--- config.mk ---
export PLATFORM = asap7
export DESIGN_NAME = seg_scan_ctrl
export DESIGN_NICKNAME = d
export VERILOG_FILES = /design/src/rtl/seg_scan_ctrl.sv
export SDC_FILE = /design/constraint.sdc
export NUM_CORES = 1
export LEC_CHECK = 0
export ABC_AREA = 0
export BUFFER_PORTS_ARGS = -buffer_cell BUFx2_ASAP7_75t_R
export CAP_MARGIN = 0
export CORE_MARGIN = 1
export CORE_UTILIZATION = 35
export CORNER = BC
export DETAILED_ROUTE_END_ITERATION = 10
export SLEW_MARGIN = 10
export SYNTH_ARGS = -nofsm -noshare
export SYNTH_HDL_FRONTEND = slang
export SYNTH_SLANG_ARGS = --single-unit
--- constraint.sdc ---
# times in ps, capacitances in fF
create_clock -name clk -period 320 [get_ports clk]
set_input_delay 32 -clock clk [delete_from_list [all_inputs] [get_ports clk]]
set_output_delay 32 -clock clk [all_outputs]
set_load 2 [all_outputs]
--- src/rtl/seg_scan_ctrl.sv ---
// seg_scan_ctrl: time-multiplexes N_DIG 3-bit digit codes onto one shared seven-segment decoder input.
// Latency: all outputs registered (one cycle after the state change); loaded data shows from the next frame boundary.
// Backpressure: none; load is always accepted and the last load before a boundary wins.
//
// Ports:
//   clk, rst        clock and asynchronous active-high reset
//   en              scan enable; low freezes the scan position and turns every digit off
//   load            strobe that captures digits_in (digit k at [3k+2:3k]) and blank_in into the pending buffer
//   load_ack        pulse on the frame boundary where the pending buffer is copied into the active buffer
//   digit_code      code of the digit being scanned, to the decoder input
//   digit_sel       active-low one-hot digit enable (all ones = all off)
//   frame_done      pulse on the first cycle of every new frame
module seg_scan_ctrl #(
    parameter int N_DIG = 8,
    parameter int DWELL = 1000,
    parameter int GAP   = 16
) (
    input  logic               clk,
    input  logic               rst,
    input  logic               en,
    input  logic               load,
    input  logic [3*N_DIG-1:0] digits_in,
    input  logic [N_DIG-1:0]   blank_in,
    output logic               load_ack,
    output logic [2:0]         digit_code,
    output logic [N_DIG-1:0]   digit_sel,
    output logic               frame_done
);

    localparam int TMAX = (GAP > DWELL) ? GAP : DWELL;
    localparam int TW   = (TMAX > 1) ? $clog2(TMAX) : 1;
    localparam int IW   = $clog2(N_DIG);

    localparam logic [TW-1:0] GAP_LAST   = TW'(GAP - 1);
    localparam logic [TW-1:0] DWELL_LAST = TW'(DWELL - 1);
    localparam logic [IW-1:0] IDX_LAST   = IW'(N_DIG - 1);

    typedef enum logic {
        S_GAP  = 1'b0,
        S_SHOW = 1'b1
    } state_t;

    state_t                  state, state_nxt;
    logic [IW-1:0]           idx, idx_nxt;
    logic [TW-1:0]           timer, timer_nxt;
    logic                    boundary;
    logic                    apply;

    logic [N_DIG-1:0][2:0]   act_codes, act_codes_nxt;
    logic [N_DIG-1:0]        act_blank, act_blank_nxt;
    logic [N_DIG-1:0][2:0]   pend_codes;
    logic [N_DIG-1:0]        pend_blank;
    logic                    pend_vld;

    logic [N_DIG-1:0]        sel_nxt;
    logic [2:0]              code_nxt;

    // Scan sequencing: timer counts cycles spent in the current state.
    // While en is low nothing advances, so no boundary can fire.
    always_comb begin
        state_nxt = state;
        idx_nxt   = idx;
        timer_nxt = timer;
        boundary  = 1'b0;
        if (en) begin
            case (state)
                S_GAP: begin
                    if (timer == GAP_LAST) begin
                        state_nxt = S_SHOW;
                        timer_nxt = '0;
                    end else begin
                        timer_nxt = timer + 1'b1;
                    end
                end
                S_SHOW: begin
                    if (timer == DWELL_LAST) begin
                        state_nxt = S_GAP;
                        timer_nxt = '0;
                        if (idx == IDX_LAST) begin
                            idx_nxt  = '0;
                            boundary = 1'b1;
                        end else begin
                            idx_nxt = idx + 1'b1;
                        end
                    end else begin
                        timer_nxt = timer + 1'b1;
                    end
                end
                default: begin
                    state_nxt = S_GAP;
                    timer_nxt = '0;
                end
            endcase
        end
    end

    // Pending data is promoted only on the wrap back to digit 0, so a frame
    // is never drawn from a mix of old and new data.
    assign apply = boundary & pend_vld;

    always_comb begin
        act_codes_nxt = act_codes;
        act_blank_nxt = act_blank;
        if (apply) begin
            act_codes_nxt = pend_codes;
            act_blank_nxt = pend_blank;
        end
    end

    // Outputs are computed from next-state values so the registered outputs
    // line up with the state they describe. The active buffer and idx only
    // change on GAP entry, so digit_code holds steady through GAP and SHOW.
    always_comb begin
        sel_nxt = '1;
        if (en && (state_nxt == S_SHOW) && !act_blank_nxt[idx_nxt]) begin
            sel_nxt[idx_nxt] = 1'b0;
        end
        code_nxt = act_codes_nxt[idx_nxt];
    end

    always_ff @(posedge clk or posedge rst) begin
        if (rst) begin
            state      <= S_GAP;
            idx        <= '0;
            timer      <= '0;
            act_codes  <= '0;
            act_blank  <= '1;
            pend_codes <= '0;
            pend_blank <= '0;
            pend_vld   <= 1'b0;
            digit_sel  <= '1;
            digit_code <= '0;
            load_ack   <= 1'b0;
            frame_done <= 1'b0;
        end else begin
            state      <= state_nxt;
            idx        <= idx_nxt;
            timer      <= timer_nxt;
            act_codes  <= act_codes_nxt;
            act_blank  <= act_blank_nxt;
            // A load on the boundary cycle refills pending after the old
            // contents were promoted, so pend_vld stays set.
            if (load) begin
                pend_codes <= digits_in;
                pend_blank <= blank_in;
                pend_vld   <= 1'b1;
            end else if (apply) begin
                pend_vld <= 1'b0;
            end
            digit_sel  <= sel_nxt;
            digit_code <= code_nxt;
            load_ack   <= apply;
            frame_done <= boundary;
        end
    end

endmodule

==> key figures, run 1 <==
Run status
  • Outcome: completed

Final layout
  • Post-Route Utilization: 43.1%
  • Share of layout cells above drive strength 1: 36.2%
  • Area growth from synthesis to final layout: 21.4%
  • Ant diodes: 0
  • Final layout net count: 594

Clock network
  • Number of H-tree levels: 3
  • Root Buffer: BUFx4_ASAP7_75t_R
  • Num Clock Sinks: 92
  • Number of buffers created by CTS: 9
  • TritonCTS clock tree: built
  • Source-to-sink clock delay at the later pin of the worst-skew pair: 51 ps
  • CTS clock-pin slew for the worst setup and hold paths: 23 ps
  • Number of gates resized after cts: 0
  • Clock Tree Buf Depth: 2

STA
  • Final count of pins violating max slew: 0
  • Post-layout min period: 285 ps
  • Setup skew after layout: 4.88 ps
  • Number of setup violations in the final report: 0
  • Final worst path period share: 89.2%
  • Measured slew at the worst slew-check pin: 133 ps
  • Final hold violation count: 0
  • Post-route setup TNS: 0 ps
  • Worst-case headroom to the max-slew limit: 58.5%
  • Highest attainable clock frequency: 3500 MHz
  • Setup repair after global routing missed its margin: no

Global routing
  • M4 usage: 1.53%
  • Routing layer with the top usage in global route: M2
  • GRT Util Overall: 6.13%
  • Global route overflow: 0
  • Global-route wire length before repair: 1.94 mm
  • Maximum number of pins on one net before global-route repair: 38
  • M3 Use GR: 10.6%
  • M2 track utilization from global routing: 15.8%
  • Number of global-route vias before repair: 3911

Yosys
  • Most instantiated cells after synthesis: DFFASRHQNx1_ASAP7_75t_R, OA21x2_ASAP7_75t_R, NAND2x1_ASAP7_75t_R
  • Area leader, netlist: DFFASRHQNx1_ASAP7_75t_R
  • Mean instance size in the synthesized netlist: 0.167 sq um
  • Main synth FF type: DFFASRHQNx1_ASAP7_75t_R
  • Number of standard cells after synthesis: 390
  • Ys Warns: 1
  • Fraction of post-synthesis cell area in the top cell type by area: 53.4%
  • Post-synthesis instance area: 65.3 sq um
  • Portion of the post-synthesis area used by sequential elements: 53.4%
  • Number of different library cells in the post-synthesis netlist: 27
  • Fraction of synthesis flops using an asynchronous set or reset pin: 100%
  • Number of flip-flops and latches in the synthesized netlist: 92
  • Most instantiated library cell after synthesis: DFFASRHQNx1_ASAP7_75t_R
  • Biggest area contributors in the synthesized netlist: DFFASRHQNx1_ASAP7_75t_R, OA21x2_ASAP7_75t_R, AOI21x1_ASAP7_75t_R, AOI211x1_ASAP7_75t_R, NAND2x1_ASAP7_75t_R

Floorplanning
  • Die boundary width: 15.7 um
  • Die area: 245 sq um
  • Num rows: 50
  • Io pins: 49
  • Initial standard-cell utilization of the core: 35.5%
  • Die Span Y: 15.7 um
  • Core area: 184 sq um

Routing
  • Detailed Route Iter0 Violations: 117
  • Routed wire length: 1.18 mm
  • Routed vias: 4200
  • Remaining number of nets flagged by the antenna check after routing: 0
  • Mean routed wirelength per cell: 1.78 um
  • Number of vias per cell after detailed routing: 6.33
  • Remaining DRCs: 0
  • DR pass1 iterations: 3

Pwr
  • VDD IR-drop max: 2.55 mV
  • Total design power: 0.912 mW
  • Static Leak: 40.7 nW
  • Total power per unit cell area: 11500 mW/mm^2

Critical path
  • Maximum fanout encountered on the critical timing path: 36
  • Critical-path cell list: OR4x1, OR4x1, BUFx6f, OR3x1, AND4x1, OR5x1, OR3x1
  • Startpoint of the worst register-to-register path: timer[7]
  • Reg-to-reg endpoint: digit_sel[2]
  • Worst setup slack for register-to-register paths: 35 ps
  • Element type at the critical path end: register
  • Cell at the slowest stage of the critical path: DFFASRHQNx1_ASAP7_75t_R
  • Data arrival time of the critical path: 332 ps
  • Depth of the worst register-to-register path: 7
  • Critical Path RT: 367 ps
  • Type of the worst setup path: reg -> reg
  • Kind of start point of the critical path: register
  • Biggest cell delay along the critical path: 65 ps

Placement
  • Half-perimeter wire length after detailed placement: 854 um
  • Final GP Congestion: 0.542
  • Number of buffers inserted by port buffering: 48

Job
  • Number of max-capacitance violations reported: 0

Hold path
  • Worst min-delay path category: in -> async
==> worst max path at each step <==
stage / from / to / slack [ps] / cells past startpoint
finish: timer[7] / digit_sel[2] / 35 / 7
global route: timer[4] / digit_sel[2] / 28 / 8
CTS: timer[7] / digit_sel[2] / 37 / 7
detailed placement: en / digit_sel[2] / 41 / 9
global placement: en / digit_sel[6] / 45 / 9
floorplan: rst / act_blank[0] / 30 / 1
==> power breakdown <==
part           switching, mW  leakage [nW]  internal (mW)
sequential            0.0570          11.4          0.420
combinational         0.0810          28.0         0.0899
clock                  0.175          1.31         0.0881
total                  0.313          40.7          0.598
==> state kept, by name, summed over array words and instances, names as in the netlist <==
register    cells
pend_vld        1
digit_sel       8
idx             3
pend_blank      8
act_codes      24
act_blank       8
frame_done      1
pend_codes     24
load_ack        1
timer          10
state           1
digit_code      3
==> final cells by class <==
class                           instances  area, sq um
Tap cell                              100         2.92
Inverter                               33         1.49
Timing Repair Buffer                   90         6.93
Sequential cell                        92         34.9
Multi-Input combinational cell        240         26.9
Tie cell                               92         4.02
Clock inverter                          7         1.20
Clock buffer                            9        0.919
Fill cell                             922          104
==> kinds of logic after synthesis <==
kind of cell / synth area share [%]
flops: 53.4
xor+xnor: 1.72
simple gates: 14.7
other cells: 0.0670
buf+inv: 5.29
compound gates: 24.8
==> through the flow <==
stage | area (sq um) | hold slack (ps) | setup WS, ps | instances
floorplan | 69.3 | 36.4 | 29.9 | 481
global placement | 74.7 | 43.9 | 45.1 | 614
detailed placement | 74.7 | 44.3 | 40.8 | 614
CTS | 79.3 | 2.20 | 37.1 | 663
global route | 79.3 | 0.840 | 27.6 | 663
finish | 79.3 | 2.15 | 34.6 | 663
==> cells in the final DEF, fill, tap and decap left out, types with 4 or more instances in the layout <==
| cell | instances |
|---|---|
| BUFx6f_ASAP7_75t_R | 4 |
| INVx5_ASAP7_75t_R | 4 |
| DFFASRHQNx1_ASAP7_75t_R | 92 |
| BUFx2_ASAP7_75t_R | 81 |
| AOI221x1_ASAP7_75t_R | 6 |
| TIEHIx1_ASAP7_75t_R | 92 |
| OAI21x1_ASAP7_75t_R | 11 |
| AND4x1_ASAP7_75t_R | 7 |
| OR4x1_ASAP7_75t_R | 5 |
| INVx1_ASAP7_75t_R | 30 |
| AOI211x1_ASAP7_75t_R | 19 |
| NAND2x1_ASAP7_75t_R | 37 |
| BUFx3_ASAP7_75t_R | 5 |
| OR2x2_ASAP7_75t_R | 11 |
| OR3x1_ASAP7_75t_R | 13 |
| OA21x2_ASAP7_75t_R | 62 |
| OR5x1_ASAP7_75t_R | 5 |
| BUFx4_ASAP7_75t_R | 9 |
| AOI21x1_ASAP7_75t_R | 31 |
| AND3x1_ASAP7_75t_R | 8 |
| AND2x2_ASAP7_75t_R | 11 |
| XNOR2x2_ASAP7_75t_R | 5 |
==> critical path: cells and delay by family (launching register included) <==
| family | cells | cell delay, ps |
|---|---|---|
| AND/OR/NAND/NOR | 6 | 183 |
| flip-flops | 1 | 65 |
| buffers and inverters | 1 | 25 |
==> per-layer routing <==
metal | vias up | part of all wire (%) | routed length (um)
M3 | 182 | 44 | 523
M2 | 2400 | 46 | 542
M7 | - | 0 | 0
M1 | 1587 | - | -
M6 | 0 | 0 | 0
M5 | 0 | 2.9 | 34
M4 | 31 | 6.9 | 81
==> timing repair <==
action,CTS,global route
hold buffers,33,0
setup buffers,0,0
endpoints found under the hold margin,33,0
(Power assumes the default switching activity.)
==> run 2, diff against run 1 <==
- RECOVER_POWER: unset -> 50
==> run 2 against run 1 <==
Against the previous run:
- core utilization is 0.063 points lower
- global-route usage stayed put
- critical path depth stayed put
- flip-flop and latch count stayed put
- hold slack better by 1.1 ps
- critical endpoint unchanged
- largest cell class unchanged
- highest routed layer unchanged
==> key figures, run 2 (same netlist as run 1, synthesis figures left out) <==
Run status
  • Outcome: completed

STA
  • Number of setup violations in the final report: 0 (unchanged)
  • Setup repair after global routing missed its margin: no
  • Measured slew at the worst slew-check pin: 239 ps (+106 ps)
  • Post-route setup TNS: 0 ps (unchanged)
  • Worst-case headroom to the max-slew limit: 25.3% (-33 points)
  • Final count of pins violating max slew: 0 (unchanged)
  • Setup skew after layout: 4.88 ps (+0.00641 ps)
  • Final worst path period share: 89.2% (about the same)
  • Post-layout min period: 285 ps (-0.0729 ps)
  • Highest attainable clock frequency: 3500 MHz (about the same)
  • Final hold violation count: 0 (unchanged)

Floorplanning
  • Die boundary width: 15.7 um (unchanged)
  • Num rows: 50 (unchanged)
  • Die Span Y: 15.7 um (unchanged)
  • Io pins: 49 (unchanged)
  • Initial standard-cell utilization of the core: 35.5% (unchanged)
  • Die area: 245 sq um (unchanged)
  • Core area: 184 sq um (unchanged)

Pwr
  • Switching power as a share of total power: 34.3% (about the same)
  • Static Leak: 40.6 nW (-0.35%)
  • Internal power: 0.599 mW (about the same)
  • Total power per unit cell area: 11500 mW/mm^2 (+0.20%)
  • Part of the total power dissipated in the clock network: 28.9% (about the same)
  • Reg power frac: 52.4% (about the same)
  • Total net switching power: 0.313 mW (about the same)
  • VDD IR-drop max: 2.55 mV (about the same)
  • Power share of the combinational group: 18.7% (about the same)

Final layout
  • Post-layout instance area: 79.1 sq um (-0.15%)
  • Post-Route Utilization: 43.1% (-0.063 points)
  • FF/Latch Area: 34.9 sq um (unchanged)
  • Ant diodes: 0 (unchanged)
  • Registers with the most flip-flops: act_codes: 24 flops, pend_codes: 24 flops, timer: 10 flops
  • Area growth from synthesis to final layout: 21.2%
  • Fillcell total: 926 (+0.43%)
  • Commonest cells after routing, fill and taps aside: DFFASRHQNx1_ASAP7_75t_R, TIEHIx1_ASAP7_75t_R, BUFx2_ASAP7_75t_R
  • Cell Count, Final, Fillers Out: 663 (unchanged)
  • Area of the multi-input gates: 26.9 sq um (unchanged)
  • Final layout net count: 594 (unchanged)
  • Share of layout cells above drive strength 1: 35.9% (-0.36 points)

Critical path
  • Type of the worst setup path: reg -> reg
  • Sum of buffers and inverters on the critical path: 1 (unchanged)
  • Critical-path cell list: OR4x1, OR4x1, BUFx6f, OR3x1, AND4x1, OR5x1, OR3x1
  • Element type at the critical path end: register
  • Critical Path RT: 367 ps (about the same)
  • Cell at the slowest stage of the critical path: DFFASRHQNx1_ASAP7_75t_R
  • Data arrival time of the critical path: 332 ps (about the same)
  • Family with the most delay on the worst path: simple AND/OR/NAND/NOR gates
  • Maximum fanout encountered on the critical timing path: 36 (unchanged)
  • Kind of start point of the critical path: register
  • Biggest cell delay along the critical path: 65 ps (about the same)

Routing
  • Wire length on M2: 540 um (-0.37%)
  • Number of vias per cell after detailed routing: 6.33 (about the same)
  • DR pass1 iterations: 3 (unchanged)
  • DR WL M4: 81 um (unchanged)
  • Routed wl M3: 523 um (unchanged)
  • Mean routed wirelength per cell: 1.78 um (-0.17%)
  • Remaining number of nets flagged by the antenna check after routing: 0 (unchanged)
  • Uppermost layer routed: M5
  • Routed wire length: 1.18 mm (-0.17%)
  • Remaining DRCs: 0 (unchanged)
  • Routed vias: 4197 (-0.071%)
  • Detailed Route Iter0 Violations: 120 (+2.6%)

Clock network
  • TritonCTS clock tree: built
  • Setup Fix Bufs, Post-CTS: 0 (unchanged)
  • Source-to-sink clock delay at the later pin of the worst-skew pair: 51 ps (about the same)
  • CTS clock-pin slew for the worst setup and hold paths: 24 ps (+2 ps)
  • Clock Tree Buf Depth: 2 (unchanged)
  • Number of buffers created by CTS: 9 (unchanged)
  • Number of gates resized after cts: 0 (unchanged)
  • Num Clock Sinks: 92 (unchanged)
  • Count of hold buffers inserted by post-cts repair: 33 (unchanged)
  • Number of H-tree levels: 3 (unchanged)
  • Root Buffer: BUFx4_ASAP7_75t_R

Placement
  • # placed instances: 614 (unchanged)
  • Final GP Congestion: 0.542 (unchanged)
  • Number of buffers inserted by port buffering: 48 (unchanged)
  • Standard cell area after detailed placement: 74.7 sq um (unchanged)
  • Half-perimeter wire length after detailed placement: 854 um (unchanged)

Global routing
  • Maximum number of pins on one net before global-route repair: 38 (unchanged)
  • Number of global-route vias before repair: 3911 (unchanged)
  • Global route overflow: 0 (unchanged)
  • Global-route wire length before repair: 1.94 mm (unchanged)
  • GRT Util Overall: 6.13% (unchanged)

Job
  • Number of max-capacitance violations reported: 0 (unchanged)

Hold path
  • Worst min-delay path category: in -> reg
-- run 2: changes by cell type in the layout (fill, tap and decap cells not counted) --
cell,delta
INVx2_ASAP7_75t_R,-2
BUFx2_ASAP7_75t_R,+2
BUFx3_ASAP7_75t_R,-1
INVx1_ASAP7_75t_R,+2
BUFx6f_ASAP7_75t_R,-1
-- run 2: path summary, 6_finish.rpt --
check                                  to  slack [ps]     startpoint  cells after the start
max                          digit_sel[2]          35       timer[7]                      7
max in group asynchronous    act_blank[2]         147            rst                      3
min in group asynchronous  pend_codes[10]          33            rst                      2
max reg2reg                  digit_sel[2]          35       timer[7]                      7
min                         pend_blank[6]           3    blank_in[6]                      3
min reg2reg                  act_blank[7]          43  pend_blank[7]                      1
-- run 2: area by class of cell --
cell class / instances / share of cell area, %
clock inverters: 7 / 1.51
multi-input cells: 240 / 34.0
tie cells: 92 / 5.08
well taps: 100 / 3.68
flip-flops and latches: 92 / 44.1
repair buffers: 90 / 8.64
inverters: 33 / 1.84
clock buffers: 9 / 1.16
-- run 2: metal layers --
metal  track usage (%)  vias to the layer above
M5                2.46                        0
M1                   -                     1587
M3                10.6                      182
M4                1.53                       31
M6                   0                        0
M2                15.8                     2397
M7                   0                        -
-- run 2: power groups by stage --
| stage | combinational (mW) | sequential, mW | clock, mW |
|---|---|---|---|
| 2_1_floorplan | 0.161 | 0.477 | 0 |
| 3_3_place_gp | 0.160 | 0.488 | 0 |
| 3_5_place_dp | 0.162 | 0.489 | 0 |
| 4_1_cts | 0.171 | 0.478 | 0.267 |
| 5_1_grt | 0.180 | 0.482 | 0.280 |
| 6_report | 0.171 | 0.478 | 0.263 |
-- run 2: worst register-to-register path: cells and delay by family, from the launching register on --
kind                   cells  stage delay [ps]
AND/OR/NAND/NOR            6              193
buffers and inverters      1               25
flip-flops                 1               65
-- run 2: stage by stage --
step	setup WS (ps)	power, mW	hold slack, ps
floorplan	29.9	0.638	36.4
detailed placement	40.8	0.651	44.3
global route	27.6	0.942	0.840
finish	34.7	0.912	3.28
global placement	45.1	0.648	43.9
CTS	37.1	0.915	2.20
==> run 3, diff against run 2 <==
- RECOVER_POWER: 50 -> 25
==> run 3 against run 2 <==
Against the previous run:
- final cell count stayed put
- fmax stayed put
- flip-flop and latch count unchanged
- largest power group unchanged
- first-iteration DRC count is the same
- sequential share of layout area about the same
==> key figures, run 3 (same netlist as run 1, synthesis figures left out) <==
STA
  • Post-layout min period: 285 ps (unchanged)
  • Post-route setup TNS: 0 ps (unchanged)
  • Final worst path period share: 89.2% (unchanged)
  • Worst Hold Slack: 3.28 ps (unchanged)
  • Measured slew at the worst slew-check pin: 237 ps (-1.70 ps)
  • Worst-case headroom to the max-slew limit: 25.8% (+0.53 points)
  • Final count of pins violating max slew: 0 (unchanged)
  • Number of setup violations in the final report: 0 (unchanged)
  • Highest attainable clock frequency: 3500 MHz (unchanged)
  • Final hold violation count: 0 (unchanged)
  • Setup repair after global routing missed its margin: no
  • Setup skew after layout: 4.88 ps (unchanged)

Critical path
  • Element type at the critical path end: register
  • Biggest cell delay along the critical path: 65 ps (about the same)
  • Critical Path Source: timer[7]
  • Critical-path cell list: OR4x1, OR4x1, BUFx6f, OR3x1, AND4x1, OR5x1, OR3x1
  • Family with the most delay on the worst path: simple AND/OR/NAND/NOR gates
  • Sum of buffers and inverters on the critical path: 1 (unchanged)
  • Critical Path RT: 367 ps (about the same)
  • Depth of the worst register-to-register path: 7 (unchanged)
  • Data arrival time of the critical path: 332 ps (about the same)
  • Startpoint of the worst register-to-register path: timer[7]
  • Critical path depth in cells: 7 (unchanged)
  • Worst setup slack for register-to-register paths: 35 ps (about the same)
  • Maximum fanout encountered on the critical timing path: 36 (unchanged)
  • Reg-to-reg endpoint: digit_sel[2]
  • Cell at the slowest stage of the critical path: DFFASRHQNx1_ASAP7_75t_R
  • Kind of start point of the critical path: register
  • Endpoint of the most critical setup path: digit_sel[2]
  • Type of the worst setup path: reg -> reg

Global routing
  • Number of global-route vias before repair: 3911 (unchanged)
  • Global-route wire length before repair: 1.94 mm (unchanged)
  • Maximum number of pins on one net before global-route repair: 38 (unchanged)
  • Global route overflow: 0 (unchanged)
  • GRT Util Overall: 6.13% (unchanged)

Job
  • Number of max-capacitance violations reported: 0 (unchanged)

Placement
  • Final GP Congestion: 0.542 (unchanged)
  • Half-perimeter wire length after detailed placement: 854 um (unchanged)
  • # placed instances: 614 (unchanged)
  • Standard cell area after detailed placement: 74.7 sq um (unchanged)
  • Number of buffers inserted by port buffering: 48 (unchanged)

Clock network
  • Number of buffers created by CTS: 9 (unchanged)
  • Count of hold buffers inserted by post-cts repair: 33 (unchanged)
  • Number of H-tree levels: 3 (unchanged)
  • Num Clock Sinks: 92 (unchanged)
  • Root Buffer: BUFx4_ASAP7_75t_R
  • CTS clock-pin slew for the worst setup and hold paths: 24 ps (about the same)
  • Setup Fix Bufs, Post-CTS: 0 (unchanged)
  • Source-to-sink clock delay at the later pin of the worst-skew pair: 51 ps (about the same)
  • Clock Tree Buf Depth: 2 (unchanged)
  • Number of gates resized after cts: 0 (unchanged)
  • TritonCTS clock tree: built

Final layout
  • Area growth from synthesis to final layout: 21.2% (about the same)
  • Share of layout cells above drive strength 1: 36.1% (+0.18 points)
  • Commonest cells after routing, fill and taps aside: DFFASRHQNx1_ASAP7_75t_R, TIEHIx1_ASAP7_75t_R, BUFx2_ASAP7_75t_R
  • Area of the multi-input gates: 26.9 sq um (unchanged)
  • Fillcell total: 925 (-0.11%)
  • Ant diodes: 0 (unchanged)
  • Cell Count, Final, Fillers Out: 663 (unchanged)
  • Post-layout instance area: 79.2 sq um (about the same)
  • FF/Latch Area: 34.9 sq um (unchanged)
  • Registers with the most flip-flops: act_codes: 24 flops, pend_codes: 24 flops, timer: 10 flops
  • Final layout net count: 594 (unchanged)

Floorplanning
  • Die Span Y: 15.7 um (unchanged)
  • Die area: 245 sq um (unchanged)
  • Initial standard-cell utilization of the core: 35.5% (unchanged)
  • Io pins: 49 (unchanged)
  • Core area: 184 sq um (unchanged)
  • Die boundary width: 15.7 um (unchanged)
  • Num rows: 50 (unchanged)

Routing
  • Routed wl M3: 523 um (unchanged)
  • Remaining DRCs: 0 (unchanged)
  • Routed vias: 4197 (unchanged)
  • DR pass1 iterations: 3 (unchanged)
  • Wire length on M2: 540 um (unchanged)
  • Detailed Route Iter0 Violations: 120 (unchanged)
  • DR WL M4: 81 um (unchanged)
  • Number of vias per cell after detailed routing: 6.33 (unchanged)
  • Mean routed wirelength per cell: 1.78 um (unchanged)
  • Routed wire length: 1.18 mm (unchanged)
  • Remaining number of nets flagged by the antenna check after routing: 0 (unchanged)

Pwr
  • Total power per unit cell area: 11500 mW/mm^2 (about the same)
  • Total design power: 0.911 mW (about the same)
  • Static Leak: 40.6 nW (about the same)
  • VDD IR-drop max: 2.55 mV (about the same)

Hold path
  • Worst min-delay path category: in -> reg

Run status
  • Outcome: completed
[run 3: cell types whose count changed in the layout (fill, tap and decap cells not counted)]
cell	before	now
INVx1_ASAP7_75t_R	32	31
INVx2_ASAP7_75t_R	1	2
[run 3: area by class of cell]
cell class | instances | share of cell area, %
multi-input cells | 240 | 34.0
clock inverters | 7 | 1.51
repair buffers | 90 | 8.64
flip-flops and latches | 92 | 44.1
well taps | 100 | 3.68
tie cells | 92 | 5.08
clock buffers | 9 | 1.16
inverters | 33 | 1.86
[run 3: layer usage]
metal  track usage, %  part of all wire [%]
M2               15.8                    46
M3               10.6                    44
M4               1.53                   6.9
M5               2.46                   2.9
M6                  0                     0
M7                  0                     0
[run 3: how the worst min path moves through the flow]
stage | cells after the start | end | start | slack [ps]
6_report | 3 | pend_blank[6] | blank_in[6] | 3
3_3_place_gp | 1 | act_codes[23] | pend_codes[23] | 44
3_5_place_dp | 1 | act_codes[23] | pend_codes[23] | 44
5_1_grt | 3 | pend_codes[21] | digits_in[21] | 0.8
2_1_floorplan | 1 | pend_codes[12] | digits_in[12] | 36
4_1_cts | 3 | pend_blank[6] | blank_in[6] | 2
[run 3: per-stage QoR]
step | worst slack (ps) | util [%]
after floorplan | 29.9 | -
after global placement | 45.1 | 40.7
after detailed placement | 40.8 | 40.7
after CTS | 37.1 | 43.1
after global routing | 27.6 | 43.1
final | 34.7 | 43.1
[run 3: where the power goes]
| group | internal (mW) | switching (mW) |
|---|---|---|
| clock network | 0.0882 | 0.175 |
| registers | 0.421 | 0.0571 |
| logic | 0.0894 | 0.0808 |
[run 3: worst register-to-register path, delay by kind of cell, from the launching register on]
kind / cells / stage delay, ps
buffers and inverters: 1 / 25
and+or+nand+nor: 6 / 193
DFF: 1 / 65
